`config.mk`:
```
export PLATFORM = asap7
export DESIGN_NAME = fp_add_scheduler
export DESIGN_NICKNAME = d
export VERILOG_FILES = /design/src/rtl/fp_add_pkg.sv /design/src/rtl/rr_arbiter.sv /design/src/rtl/fp_add_scheduler.sv
export SDC_FILE = /design/constraint.sdc
export NUM_CORES = 1
export LEC_CHECK = 0
export BUFFER_PORTS_ARGS = -buffer_cell BUFx2_ASAP7_75t_R
export CELL_PAD_IN_SITES_DETAIL_PLACEMENT = 1
export CELL_PAD_IN_SITES_GLOBAL_PLACEMENT = 2
export CORE_MARGIN = 1
export CORE_UTILIZATION = 31
export CORNER = TC
export CTS_CLUSTER_DIAMETER = 10
export CTS_CLUSTER_SIZE = 24
export DETAILED_ROUTE_END_ITERATION = 8
export PLACE_DENSITY = 0.95
export SKIP_LAST_GASP = 1
export SLEW_MARGIN = 15
export SYNTH_ARGS = -nofsm -noshare
export SYNTH_HDL_FRONTEND = slang
export SYNTH_SLANG_ARGS = --single-unit
```
`constraint.sdc`:
```
# times in ps, capacitances in fF
create_clock -name clk -period 750 [get_ports clk]
set_clock_uncertainty 15 [all_clocks]
set_input_delay 75 -clock clk [delete_from_list [all_inputs] [get_ports clk]]
set_output_delay 75 -clock clk [all_outputs]
set_load 0.5 [all_outputs]
```
`src/rtl/fp_add_pkg.sv`:
```
// Shared types and constants for the FP adder scheduler and its arbiter.
package fp_add_pkg;

    // Scheduler sequencing states
    typedef enum logic [1:0] {
        IDLE  = 2'd0,
        ISSUE = 2'd1,
        WAIT  = 2'd2,
        RESP  = 2'd3
    } state_t;

    // Raw IEEE-754 single-precision word
    typedef logic [31:0] fp32_t;

    // Quiet NaN returned when the watchdog gives up on the core
    localparam fp32_t FP32_QNAN = 32'h7FC0_0000;

endpackage

```
`src/rtl/rr_arbiter.sv`:
```
// Combinational round-robin arbiter: the winner is the first asserted request
// found searching last_grant+1, last_grant+2, ... modulo NUM_REQ.
module rr_arbiter #(
    parameter int NUM_REQ = 4,
    parameter int ID_W    = $clog2(NUM_REQ)
) (
    input  logic [NUM_REQ-1:0] req,
    input  logic [ID_W-1:0]    last_grant,
    output logic [NUM_REQ-1:0] grant,
    output logic [ID_W-1:0]    grant_idx,
    output logic               any_grant
);

    logic [ID_W-1:0] cand_s;

    // Rotating priority search starting just after the previous owner
    always_comb begin
        grant     = '0;
        grant_idx = '0;
        any_grant = 1'b0;
        cand_s    = '0;
        for (int off = 1; off <= NUM_REQ; off++) begin
            cand_s = ID_W'((int'(last_grant) + off) % NUM_REQ);
            if (!any_grant && req[cand_s]) begin
                grant[cand_s] = 1'b1;
                grant_idx     = cand_s;
                any_grant     = 1'b1;
            end else begin
                any_grant = any_grant;
            end
        end
    end

endmodule

```
`src/rtl/fp_add_scheduler.sv`:
```
// Shares one multi-cycle FP adder core among NUM_REQ requesters: round-robin
// grant, operand capture, start/done sequencing, watchdog and tagged return.
// Optional statistics counters are built when FPADD_SCHED_STATS_EN is defined.
module fp_add_scheduler
    import fp_add_pkg::*;
#(
    parameter int NUM_REQ = 4,
    parameter int TIMEOUT = 64,
    parameter int ID_W    = $clog2(NUM_REQ)
) (
    input  logic                  clk,
    input  logic                  reset,
    input  logic [NUM_REQ-1:0]    req_valid,
    output logic [NUM_REQ-1:0]    req_ready,
    input  logic [NUM_REQ*32-1:0] req_a,
    input  logic [NUM_REQ*32-1:0] req_b,
    output logic [NUM_REQ-1:0]    rsp_valid,
    input  logic [NUM_REQ-1:0]    rsp_ready,
    output logic [31:0]           rsp_data,
    output logic                  rsp_err,
    output logic                  core_start,
    output logic [31:0]           core_a,
    output logic [31:0]           core_b,
    input  logic                  core_done,
    input  logic [31:0]           core_result,
    output logic                  busy,
    output logic [ID_W-1:0]       grant_id
`ifdef FPADD_SCHED_STATS_EN
    ,
    output logic [31:0]           stat_ops,
    output logic [15:0]           stat_timeouts
`endif
);

    localparam int              CNT_W     = $clog2(TIMEOUT);
    localparam logic [CNT_W-1:0] CNT_LAST = CNT_W'(TIMEOUT - 1);
    localparam logic [ID_W-1:0]  LAST_INIT = ID_W'(NUM_REQ - 1);

    state_t              state_r;
    state_t              state_next_s;
    logic [ID_W-1:0]     last_grant_r;
    logic [CNT_W-1:0]    wait_cnt_r;
    logic [NUM_REQ-1:0]  arb_grant_s;
    logic [ID_W-1:0]     arb_idx_s;
    logic                arb_any_s;
    logic                accept_s;
    logic                done_s;
    logic                timeout_s;
    logic                rsp_hs_s;

    rr_arbiter #(
        .NUM_REQ (NUM_REQ),
        .ID_W    (ID_W)
    ) u_arb (
        .req        (req_valid),
        .last_grant (last_grant_r),
        .grant      (arb_grant_s),
        .grant_idx  (arb_idx_s),
        .any_grant  (arb_any_s)
    );

    // Next-state decode and the combinational accept toward the winner
    always_comb begin
        state_next_s = state_r;
        req_ready    = '0;
        accept_s     = 1'b0;
        done_s       = 1'b0;
        timeout_s    = 1'b0;
        rsp_hs_s     = 1'b0;
        case (state_r)
            IDLE: begin
                if (!reset && arb_any_s) begin
                    req_ready    = arb_grant_s;
                    accept_s     = 1'b1;
                    state_next_s = ISSUE;
                end else begin
                    state_next_s = IDLE;
                end
            end
            ISSUE: begin
                state_next_s = WAIT;
            end
            WAIT: begin
                // A done arriving in the last watchdog cycle still wins
                if (core_done) begin
                    done_s       = 1'b1;
                    state_next_s = RESP;
                end else if (wait_cnt_r == CNT_LAST) begin
                    timeout_s    = 1'b1;
                    state_next_s = RESP;
                end else begin
                    state_next_s = WAIT;
                end
            end
            RESP: begin
                if (rsp_ready[grant_id]) begin
                    rsp_hs_s     = 1'b1;
                    state_next_s = IDLE;
                end else begin
                    state_next_s = RESP;
                end
            end
            default: begin
                state_next_s = IDLE;
            end
        endcase
    end

    // State register plus status outputs registered from the next state
    always_ff @(posedge clk or posedge reset) begin
        if (reset) begin
            state_r      <= IDLE;
            last_grant_r <= LAST_INIT;
            core_start   <= 1'b0;
            busy         <= 1'b0;
            rsp_valid    <= '0;
        end else begin
            state_r    <= state_next_s;
            core_start <= (state_next_s == ISSUE);
            busy       <= (state_next_s != IDLE);
            rsp_valid  <= (state_next_s == RESP) ? (NUM_REQ'(1) << grant_id) : '0;
            if (rsp_hs_s) begin
                last_grant_r <= grant_id;
            end
        end
    end

    // Operand and owner capture on the request handshake
    always_ff @(posedge clk or posedge reset) begin
        if (reset) begin
            core_a   <= '0;
            core_b   <= '0;
            grant_id <= '0;
        end else if (accept_s) begin
            core_a   <= req_a[32*arb_idx_s +: 32];
            core_b   <= req_b[32*arb_idx_s +: 32];
            grant_id <= arb_idx_s;
        end
    end

    // Watchdog counter: cleared while issuing, counts every WAIT cycle
    always_ff @(posedge clk or posedge reset) begin
        if (reset) begin
            wait_cnt_r <= '0;
        end else if (state_r == ISSUE) begin
            wait_cnt_r <= '0;
        end else if (state_r == WAIT) begin
            wait_cnt_r <= wait_cnt_r + CNT_W'(1);
        end
    end

    // Result word: core sum on done, quiet NaN with error on watchdog expiry
    always_ff @(posedge clk or posedge reset) begin
        if (reset) begin
            rsp_data <= '0;
            rsp_err  <= 1'b0;
        end else if (done_s) begin
            rsp_data <= core_result;
            rsp_err  <= 1'b0;
        end else if (timeout_s) begin
            rsp_data <= FP32_QNAN;
            rsp_err  <= 1'b1;
        end
    end

`ifdef FPADD_SCHED_STATS_EN
    // Saturating counters of good completions and watchdog events
    always_ff @(posedge clk or posedge reset) begin
        if (reset) begin
            stat_ops      <= '0;
            stat_timeouts <= '0;
        end else begin
            if (rsp_hs_s && !rsp_err && (stat_ops != 32'hFFFF_FFFF)) begin
                stat_ops <= stat_ops + 32'd1;
            end
            if (timeout_s && (stat_timeouts != 16'hFFFF)) begin
                stat_timeouts <= stat_timeouts + 16'd1;
            end
        end
    end
`else
    // Statistics counters are not built in this configuration
`endif

endmodule

```
Word-level counts from Yosys, hierarchy flattened. Cells that the tools add are included. W data, S select, Z words.

Bits in registers: 115.

Bitwise operators: 3. Eq/ne operators: 6. Add/subtract/negate cells: 5. Shift operators: 3. Reductions and logical operators: 16. Magnitude comparators: 9. Multiplexer cells: 53.

Operators by type and width (count): $shiftx A128 B8 Y32 (2); $mux W32 (2); $mux W4 (7); $mux W1 (27); $lt A2 B3 Y1 const B (5); $mux W6 (2); $or A4 B4 Y4 (3); $bmux W1 S2 (5); $mux W2 (5); $demux W1 S2 (4); $ge A2 B1 Y1 const B (4); $logic_and A1 B1 Y1 (8); $pmux W2 S4 (1); $add A6 B1 Y6 const B (1); $eq A2 B2 Y1 const B (3); $eq A6 B6 Y1 const B (1); $reduce_bool A2 Y1 (3); $add A2 B1 Y2 const B (2); $add A2 B2 Y2 const B (2); $eq A2 B1 Y1 const B (2); $logic_not A1 Y1 (4); $shl A1 B2 Y4 const A (1); $logic_not A2 Y1 (1).

Longest topological paths before layout. Gate-level depths: netlist of run 1.

Word-level depth: 18. Gate-level depth with buffers: 9. Depth with buffers taken out: 7.

Modules after synthesis. A second synthesis of run 1 with hierarchy kept.

Cells, all modules: 939. Area total of the unflattened synthesis: 113.024 um^2.

By module, submodules not included: fp_add_scheduler (cells each 907, instances 1, area each 109.817 um^2); rr_arbiter (cells each 32, instances 1, area each 3.208 um^2).

Worst setup path after synthesis of run 1. OpenSTA, ideal clock, no wires.

Path kind: in2out. Start point: in req_valid[3]. End point: out req_ready[0]. Arrival time: 232.4 ps. Stages: 6. Path slack: 427.6 ps. Path through: BUFx2 NOR2x1 AO21x2 BUFx2 AOI21x1 OA211x2.

Longest elaborated chain between the ends: 15.

RTL lines: start: declaration (RTL line fp_add_scheduler.sv:13) `input logic [NUM_REQ-1:0] req_valid,`; $bmux W1 S2 (RTL line rr_arbiter.sv:24) `if (!any_grant && req[cand_s]) begin`; $mux W1 (implied by the code) (RTL line rr_arbiter.sv:24); $mux W1 (RTL line rr_arbiter.sv:24); $logic_not A1 Y1 (RTL line rr_arbiter.sv:24); $logic_and A1 B1 Y1 (RTL line rr_arbiter.sv:24); $mux W1 (RTL line rr_arbiter.sv:24); $logic_not A1 Y1 (RTL line rr_arbiter.sv:24); $logic_and A1 B1 Y1 (RTL line rr_arbiter.sv:24); $mux W1 (RTL line rr_arbiter.sv:24); $logic_not A1 Y1 (RTL line rr_arbiter.sv:24); $logic_and A1 B1 Y1 (RTL line rr_arbiter.sv:24); $mux W1 (RTL line rr_arbiter.sv:24); $logic_and A1 B1 Y1 (RTL line fp_add_scheduler.sv:72) `if (!reset && arb_any_s) begin`; $mux W4 * (RTL line fp_add_scheduler.sv:72); $mux W4 * (RTL line fp_add_scheduler.sv:70) `case (state_r)`; end: declaration (RTL line fp_add_scheduler.sv:14) `output logic [NUM_REQ-1:0] req_ready,`.

Mark *: on every way between the ends. The rest lies on a longest branch, timed or not. The select of a mux whose other input is x is not followed.

Worst setup path in the final report of run 1.
Start point: reg state_r[1]. End point: out req_ready[0].

Longest elaborated chain between the ends: 2.

RTL lines: start: declaration (RTL line fp_add_scheduler.sv:39) `state_t state_r;`; start signal: assignment (RTL line fp_add_scheduler.sv:118) `state_r <= state_next_s;`; $logic_not A2 Y1 (RTL line fp_add_scheduler.sv:70); $mux W4 (RTL line fp_add_scheduler.sv:70).

No other way between the ends.

==> metrics.md, run 1 <==
| Metric | Value |
|---|---|
| Worst-Skew Late Latency | 84 ps |
| Drt total wl | 3500 um |
| Hold Crit Depth | 4 |
| Max Fclk | 1.96 GHz |
| Core Area | 338 um^2 |
| Status | complete, no violations |
| Static Leak | 114 nW |
| Clock root buffer | BUFx4 |
| WP data required | 660 ps |
| Cell variety after synth | 33 |
| Final Slew Violations | 0 |
| Hold crit path type | input port to flop |
| Synth top area share | 0.413 |
| Cell count of the worst reg-to-reg path | 7 |
| Gr ovfl total | 0 |
| Worst VDD drop | 1920 uV |
| Adder-Cell Fraction of Synth Area | 0 |
| Final setup vio count | 0 |
| Crit path max fanout | 67 |
| Area fraction in compound gates after synthesis | 0.286 |
| IO Count | 408 |
| Clock-pin transition on the worst setup and hold timing paths | 17 ps |
| Die area | 418 um^2 |
| Minimum clock period | 510 ps |
| Port-buffer cells | 407 |
| Hold Path End | rsp_data[30] |
| Max clock buf depth | 2 |
| Fin area | 149 um^2 |
| Fill count | 2331 |
| Max cap viols | 0 |
| XOR/XNOR Fraction of Synth Area | 0.00152 |
| Final Cycle Share | 0.680 |
| Starting density of the core | 0.312 |
| Final Wtd Congestion | 0.583 |
| CTS tree | built |
| Fin Hold WS | 10.4 ps |
| DRC | 0 |
| Synth Area per Inst | 0.131 um^2 |
| Top post-synthesis cells by area | DFFASRHQNx1 (41%), AND2x2 (16%), AO221x1 (9.1%), OA21x2 (6.9%), AO21x1 (6.2%) |
| Reg2reg end | core_a[0] |
| TritonCTS Buffers | 17 |
| Post-cts resize count | 0 |
| Vias/cell | 6.54 |
| Dpl cells | 1408 |
| Clk sink count | 115 |
| Register area | 43.6 um^2 |
| GRT Total Usage | 0.0990 |
| Largest net degree at the start of global routing | 105 |
| Vias | 9645 |
| Synth warnings | 1 |
| Setup tns final | 0 ps |
| RSZ-0062 raised after global routing | no |
| Largest family of logic cells by synthesized area | compound AO/OA/AOI/OAI gates |
| Placed Instance Area | 140 um^2 |
| Share of cells above drive strength 1 | 0.579 |
| Vias in the first global route | 9562 |
| Pwr dens | 7280 nW/um^2 |
| Setup CP Type | flop to output port |
| Hold_sp | core_result[30] |
| Layout Nets | 1624 |
| Reg2reg start | last_grant_r[1] |
| Register area share after synthesis | 0.413 |
| DP HPWL | 2620 um |
| H-tree Lvls | 4 |
| ANT cells | 0 |
| Initial DRC count | 206 |
| Relative slew slack | 0.300 |
| Leading area contributor after synthesis | DFFASRHQNx1 |
| Row count | 68 |
| P&R area growth vs syn | 41.7% |
| Final Util | 0.442 |
| Area occupied by multi-input gates | 51.2 um^2 |
| Startpoint Class | flop |
| Synthesized instance count | 804 |
| #FFs+latches synth | 115 |
| Simple-gate share of the synthesized area | 0.198 |
| Final hold vios | 0 |
| Crit path DAT | 420 ps |
| Hold buffer count at CTS | 28 |
| Post-Synthesis Cell Area | 105 um^2 |
| Die Span Y | 20.4 um |
| Post-CTS Setup Bufs | 0 |
| Worst-Margin Slew | 224 ps |
| R2R setup slack | 315 ps |
| DR WL/cell | 2.37 um |
| Non-filler instance count after layout | 1474 |
| Global-route wire length before repair | 5130 um |
| Die X | 20.4 um |
| CP endpoint kind | output port |
| DRT Pass-1 Iters | 4 |
| ANT nets after route | 0 |
[registers in the layout (all words and copies together) (netlist names)]
register and cells:
grant_id 2, state_r 2, core_start 1, last_grant_r 2, busy 1, rsp_err 1
rsp_data 32, core_b 32, core_a 32, rsp_valid 4, wait_cnt_r 6
[routing by layer]
layer	wire, um	share of wire	global-route usage	up-vias
M1	-	-	-	3626
M2	1180	0.34	0.199	5029
M3	1410	0.40	0.169	703
M4	512	0.15	0.0645	281
M5	395	0.11	0.0626	6
M6	1	0.00029	0	0
M7	0	0	0	-
[metrics by stage]
step	total power [mW]	setup WS, ps
2_1_floorplan	0.740	220
4_1_cts	1.09	227
3_5_place_dp	0.877	319
3_3_place_gp	0.868	278
6_report	1.09	240
5_1_grt	1.14	216
[critical path: stages, from the launching register on]
cell and delay [ps]:
DFFASRHQNx1 93, NAND2x1 32, OR2x2 25, AO21x2 20, BUFx3 72, AOI21x1 23
OA211x2 46, BUFx2 22
[worst max-delay path by stage]
| stage | start | end | slack, ps | cells past startpoint |
|---|---|---|---|---|
| after floorplan | reset | last_grant_r[0] | 220 | 1 |
| after global placement | req_valid[0] | core_a[27] | 278 | 8 |
| after detailed placement | state_r[1] | req_ready[0] | 319 | 7 |
| after CTS | state_r[1] | req_ready[0] | 227 | 7 |
| after global routing | state_r[1] | req_ready[0] | 216 | 7 |
| final | state_r[1] | req_ready[0] | 240 | 7 |
[cells in the mapped netlist]
cell and n:
DFFASRHQNx1 115, OAI21x1 4, OR2x6 2, TIEHIx1 1, OR3x1 9, AO21x2 2
OA33x2 1, NAND2x2 1, OR2x2 3, AND2x4 1, NAND2x1 7, BUFx6f 4
BUFx3 19, XNOR2x2 1, AND3x1 10, AO22x2 5, OA211x2 8, AOI21x1 5
NOR2x1 5, AO22x1 19, INVx1 125, BUFx4f 1, AOI22x1 5, AO21x1 75
AOI221x1 1, AND2x2 195, OR4x1 2, AO221x1 66, INVx3 2, BUFx2 36
OA21x2 71, AO32x1 2, INVx2 1
[power by group]
part / total, mW / switching, mW / internal [mW]
clock: 0.211 / 0.0959 / 0.115
sequential: 0.319 / 0.0376 / 0.282
combinational: 0.557 / 0.256 / 0.301
total: 1.09 / 0.389 / 0.698
[cell usage in the layout (no fill, tap or decap), types with 2 or more instances in the layout]
cell type and count:
AND2x2 195, AND3x1 10, AO21x1 74, AO21x2 3
AO221x1 66, AO22x1 19, AO22x2 5, AO32x1 2
AOI21x1 5, AOI22x1 5, BUFx10 18, BUFx16f 4
BUFx2 437, BUFx3 3, BUFx6f 4, CKINVDCx5p33 3
DFFASRHQNx1 115, INVx1 124, INVx3 4, INVx5 6
INVx6 2, NAND2x1 7, NOR2x1 5, OA211x2 8
OA21x2 71, OAI21x1 4, OR2x2 3, OR2x6 2
OR3x1 9, OR4x1 2, TIEHIx1 115
[cell type report]
type / count / share of cell area
clock inverters: 13 / 0.0149
multi-input cells: 500 / 0.343
repair buffers: 448 / 0.227
tie cells: 115 / 0.0336
inverters: 128 / 0.0381
clock buffers: 19 / 0.0253
well taps: 136 / 0.0265
flip-flops and latches: 115 / 0.292
[kinds of logic after synthesis]
kind of cell           Yosys count
XOR/XNOR                         1
AND/OR/NAND/NOR                235
AO/OA/AOI/OAI                  264
other                            1
buffers and inverters          188
flip-flops                     115
Note: power is estimated with default switching activity, not from simulation.
==> run 2: changes to the inputs <==
Settings changed: CORE_UTILIZATION 31 to 26, PLACE_DENSITY 0.95 to 0.91.
Clock period 750 ps to 450 ps, I/O delays scaled along.
==> run 2 against run 1 <==
Setup slack worse by 230 ps. Power is 82% higher. Die area is 17% higher. Sequential power is 66% higher. Critical path depth grew 2. Core utilization decreased by 2.3 points. Non-clock buffer count rose by 267. Count of clock-buffer cells in the layout down 2. Cell count increased by 19%.
==> metrics.md, run 2 (synthesis results as in run 1) <==
| Metric | Value |
|---|---|
| Status | complete, no violations |
| Crit path max fanout | 78 |
| Post-CTS Setup Bufs | 0 |
| Final setup vio count | 0 |
| Largest net degree at the start of global routing | 79 |
| WP data required | 503 ps |
| DP HPWL | 2750 um |
| Static Leak | 132 nW |
| Setup CP Type | flop to flop |
| Psw | 725 uW |
| Core Area | 401 um^2 |
| Port-buffer cells | 407 |
| Int Power | 1.25 mW |
| Switch share | 0.366 |
| Max incr delay on CP | 89 ps |
| Clk sink count | 115 |
| Final Cycle Share | 0.972 |
| Crit path DAT | 491 ps |
| Critical-path cell list | INVx3, AO221x1, AOI21x1, BUFx6f, AND2x2, AO21x1, BUFx2, AO221x1, BUFx2 |
| Clock Power Share | 0.177 |
| ANT cells | 0 |
| P&R area growth vs syn | 59.7% |
| Worst-Skew Late Latency | 88 ps |
| Post-cts resize count | 0 |
| Row count | 74 |
| Minimum clock period | 437 ps |
| Vias in the first global route | 10900 |
| Pwr dens | 11800 nW/um^2 |
| Final Wtd Congestion | 0.568 |
| Reg2reg end | core_a[19] |
| Reg2reg start | last_grant_r[1] |
| ANT nets after route | 0 |
| Max Fclk | 2.29 GHz |
| Sequential share of power | 0.268 |
| Part of the power in combinational logic | 0.556 |
| Layout Nets | 1891 |
| Worst VDD drop | 3740 uV |
| Die area | 490 um^2 |
| R2R setup slack | 13 ps |
| Critical Path Source | last_grant_r[1] |
| Hold crit path type | input port to asynchronous set/reset pin |
| H-tree Lvls | 4 |
| Fill count | 2742 |
| TritonCTS Buffers | 17 |
| Clock root buffer | BUFx4 |
| Biggest regs | core_a (32), core_b (32), rsp_data (32) |
| DRT Pass-1 Iters | 4 |
| Drt total wl | 4340 um |
| Global-route wire length before repair | 6130 um |
| Die Span Y | 22.1 um |
| CP endpoint kind | flop |
| DR WL/cell | 2.48 um |
| Final Util | 0.420 |
| Final Slew Violations | 0 |
| Vias | 11400 |
| Max clock buf depth | 2 |
| GRT Total Usage | 0.101 |
| Routed length on M4 | 560 um |
| Vias/cell | 6.48 |
| Starting density of the core | 0.263 |
| Gr ovfl total | 0 |
| Share of cells above drive strength 1 | 0.649 |
| Worst-Margin Slew | 229 ps |
| Die X | 22.1 um |
| RSZ-0062 raised after global routing | no |
| Commonest non-fill, non-tap cells in the layout | BUFx2 (702), AND2x2 (195), INVx1 (124), DFFASRHQNx1 (115), TIEHIx1 (115) |
| Most common cell after layout, fill and taps aside | BUFx2 |
| Setup tns final | 0 ps |
| Relative slew slack | 0.283 |
| Routed M2 length | 1380 um |
| Max cap viols | 0 |
| IO Count | 408 |
| DRC | 0 |
| Cell count of the worst reg-to-reg path | 9 |
| CP max stage cell | DFFASRHQNx1 |
| Clock-pin transition on the worst setup and hold timing paths | 17 ps |
| Final hold vios | 0 |
| M3 wire len | 2060 um |
| CP endpoint | core_a[19] |
| Startpoint Class | flop |
| Initial DRC count | 261 |
| CTS tree | built |
run 2: changes by cell type in the layout (fill, tap and decap cells not counted), moves of 2 or more:
cell          before  now
INVx6              2    5
INVx5              6    0
BUFx2            437  702
CKINVDCx5p33       3    0
BUFx10            18   16
CKINVDCx6p67       1    4
BUFx3              3    8
INVx8              0    2
INVx4              0    2
BUFx16f            4    0
run 2: power groups by stage:
stage | logic, mW | registers (mW) | clock network (mW)
finish | 1.10 | 0.530 | 0.349
global route | 1.15 | 0.536 | 0.365
CTS | 1.06 | 0.526 | 0.353
detailed placement | 0.939 | 0.533 | 0
global placement | 0.932 | 0.530 | 0
floorplan | 0.715 | 0.517 | 0
run 2: critical path: cells and delay by family, from the launching register on:
kind	cells	cell delay, ps
AOI/OAI and AO/OA	4	105
DFF	1	89
buffers and inverters	4	91
and+or+nand+nor	1	48
run 2: how the worst min path moves through the flow:
stage | start | end | cells after the start
after global routing | req_a[119] | core_a[23] | 4
final | reset | wait_cnt_r[1] | 3
after detailed placement | rsp_data[24] | rsp_data[24] | 1
after global placement | rsp_err | rsp_err | 1
after CTS | req_a[86] | core_a[22] | 4
after floorplan | core_result[22] | rsp_data[22] | 2
run 2: metal layers:
metal / share of wire / track usage / up-vias
M1: - / - / 4160
M2: 0.32 / 0.198 / 5970
M3: 0.47 / 0.199 / 917
M4: 0.13 / 0.0548 / 304
M5: 0.078 / 0.0468 / 0
M6: 0 / 0 / 0
M7: 0 / 0 / -
run 2: final cells by class:
cell class | count | area [um^2] | area share
clock buffers | 17 | 3.37 | 0.0200
clock inverters | 15 | 2.60 | 0.0154
inverters | 128 | 5.70 | 0.0338
multi-input cells | 500 | 51.2 | 0.304
flip-flops and latches | 115 | 43.6 | 0.259
well taps | 148 | 4.32 | 0.0256
tie cells | 115 | 5.03 | 0.0299
repair buffers | 715 | 52.6 | 0.312
run 2: metrics by stage:
stage          cells  setup slack [ps]  cell area [um^2]  hold WS [ps]  power (mW)
3_3_place_gp    1426              75.8               141          43.8        1.46
2_1_floorplan    918               132               110          34.4        1.23
4_1_cts         1683              49.0               163        0.0157        1.94
3_5_place_dp    1426              67.2               141          44.0        1.47
6_report        1753              12.6               168          4.98        1.98
5_1_grt         1753              21.1               168        -0.668        2.05
run 2: timing repair:
action	CTS	global route
hold endpoints to repair	147	40
setup endpoints to repair	0	0
hold buffers	225	70
==> run 3: changes to the inputs <==
Settings changed: PLACE_DENSITY 0.91 to not set, PLACE_DENSITY_LB_ADDON set to 0.1.
==> run 3 against run 2 <==
Critical path type is now flop to output port. Die area stayed put. Sequential share of layout area is 0.24 points higher. Maximum frequency is 4.2% higher. Critical path depth is 1 lower. Via count is 6.9% lower. Core utilization is 0.38 points lower. Non-clock buffer count is 16 lower. Register-to-register slack better by 46 ps. Sequential cell count stayed put. Wire length is 10% lower. Clock power is 1% higher. Highest routed layer unchanged.
==> metrics.md, run 3 (synthesis results as in run 1) <==
| Metric | Value |
|---|---|
| Status | complete, no violations |
| DRC | 0 |
| Commonest non-fill, non-tap cells in the layout | BUFx2 (685), AND2x2 (195), INVx1 (124), DFFASRHQNx1 (115), TIEHIx1 (115) |
| Hold crit path type | input port to flop |
| RSZ-0062 raised after global routing | no |
| Minimum clock period | 420 ps |
| TritonCTS Buffers | 17 |
| Sequential share of power | 0.270 |
| Highest routed layer | M5 |
| Gr ovfl total | 0 |
| Crit path max fanout | 67 |
| Clock Power Share | 0.182 |
| M3 wire len | 1680 um |
| Placed Instance Area | 141 um^2 |
| DP HPWL | 2820 um |
| Vias/cell | 6.08 |
| Vias | 10600 |
| Fin area | 167 um^2 |
| Worst-Margin Slew | 195 ps |
| Vias in the first global route | 10500 |
| Final Wtd Congestion | 0.550 |
| Die area | 490 um^2 |
| P&R area growth vs syn | 58.2% |
| H-tree Lvls | 4 |
| Row count | 74 |
| Fin Hold WS | 6.28 ps |
| Drt total wl | 3900 um |
| GRT Total Usage | 0.0956 |
| WP data required | 390 ps |
| ANT nets after route | 0 |
| Pre-CTS setup slack | 75.5 ps |
| Crit path DAT | 360 ps |
| Most common cell after layout, fill and taps aside | BUFx2 |
| Max cap viols | 0 |
| Routed length on M4 | 471 um |
| Largest net degree at the start of global routing | 69 |
| Core Area | 401 um^2 |
| Pwr dens | 11700 nW/um^2 |
| Final Util | 0.416 |
| DRT Pass-1 Iters | 4 |
| Die X | 22.1 um |
| Relative slew slack | 0.392 |
| CTS tree | built |
| Routed M2 length | 1450 um |
| Max clock buf depth | 2 |
| Psw | 678 uW |
| Port-buffer cells | 407 |
| Clock-pin transition on the worst setup and hold timing paths | 16 ps |
| Part of the power in combinational logic | 0.549 |
| CP endpoint kind | output port |
| ANT cells | 0 |
| Static Leak | 131 nW |
| Int Power | 1.27 mW |
| Final hold vios | 0 |
| Worst-Skew Late Latency | 85 ps |
| Starting density of the core | 0.263 |
| Layout Nets | 1875 |
| Cell count of the worst reg-to-reg path | 9 |
| Switch share | 0.348 |
| Max Fclk | 2.38 GHz |
| IO Count | 408 |
| DR WL/cell | 2.25 um |
| Clock root buffer | BUFx4 |
| Final setup vio count | 0 |
| Startpoint Class | flop |
| Global-route wire length before repair | 5780 um |
| Final Slew Violations | 0 |
| Setup CP Type | flop to output port |
| Biggest regs | core_a (32), core_b (32), rsp_data (32) |
| Worst setup margin | 30.0 ps |
| Clk sink count | 115 |
| Die Span Y | 22.1 um |
| Final Cycle Share | 0.933 |
| Worst VDD drop | 3210 uV |
| Initial DRC count | 214 |
| Hold Crit Depth | 4 |
| Setup tns final | 0 ps |
| Share of cells above drive strength 1 | 0.646 |
[run 3: cell types whose count changed in the layout (fill, tap and decap cells not counted)]
cell / change
INVx8: -2
CKINVDCx6p67: -4
INVx5: +3
INVx3: -1
INVx6: -2
BUFx10: +4
INVx4: +1
CKINVDCx5p33: +1
BUFx8: +1
BUFx2: -17
[run 3: critical path, cell delays in order (launching register included)]
cell and delay [ps]:
DFFASRHQNx1 55, BUFx3 31, NAND2x1 19, OR2x2 21, AO21x2 21, BUFx6f 45, AOI21x1 18, OA211x2 39
BUFx2 20
[run 3: timing repair]
action,CTS,global route
setup buffers,1,0
hold buffers,223,55
resized for setup,0,0
hold endpoints to repair,146,35
setup endpoints to repair,2,0
[run 3: area by class of cell]
type,instances,area (um^2)
Clock buffer,21,4.16
Clock inverter,11,1.31
Fill cell,2878,234
Inverter,128,5.70
Multi-Input combinational cell,500,51.2
Sequential cell,115,43.6
Tap cell,148,4.32
Tie cell,115,5.03
Timing Repair Buffer,699,51.6
[run 3: power by group through the flow]
| stage | sequential [mW] | combinational (mW) | clock [mW] |
|---|---|---|---|
| 2_1_floorplan | 0.517 | 0.715 | 0 |
| 3_3_place_gp | 0.535 | 0.945 | 0 |
| 3_5_place_dp | 0.536 | 0.945 | 0 |
| 4_1_cts | 0.526 | 1.07 | 0.363 |
| 5_1_grt | 0.532 | 1.14 | 0.375 |
| 6_report | 0.525 | 1.07 | 0.354 |
[run 3: worst paths after layout]
check	start	to	slack (ps)
max	state_r[1]	req_ready[2]	30
min	req_b[25]	core_b[25]	6
max reg2reg	last_grant_r[1]	core_a[17]	58
min reg2reg	rsp_err	rsp_err	43
max in group asynchronous	reset	core_b[4]	255
min in group asynchronous	reset	rsp_valid[0]	12
[run 3: through the flow]
| stage | power [mW] | cells |
|---|---|---|
| floorplan | 1.23 | 918 |
| global placement | 1.48 | 1426 |
| detailed placement | 1.48 | 1426 |
| CTS | 1.96 | 1682 |
| global route | 2.05 | 1737 |
| finish | 1.95 | 1737 |
[run 3: layer usage]
metal,global-route usage,vias up
M7,0,-
M6,0,0
M5,0.0493,0
M4,0.0543,261
M3,0.174,614
M2,0.198,5560
M1,-,4128
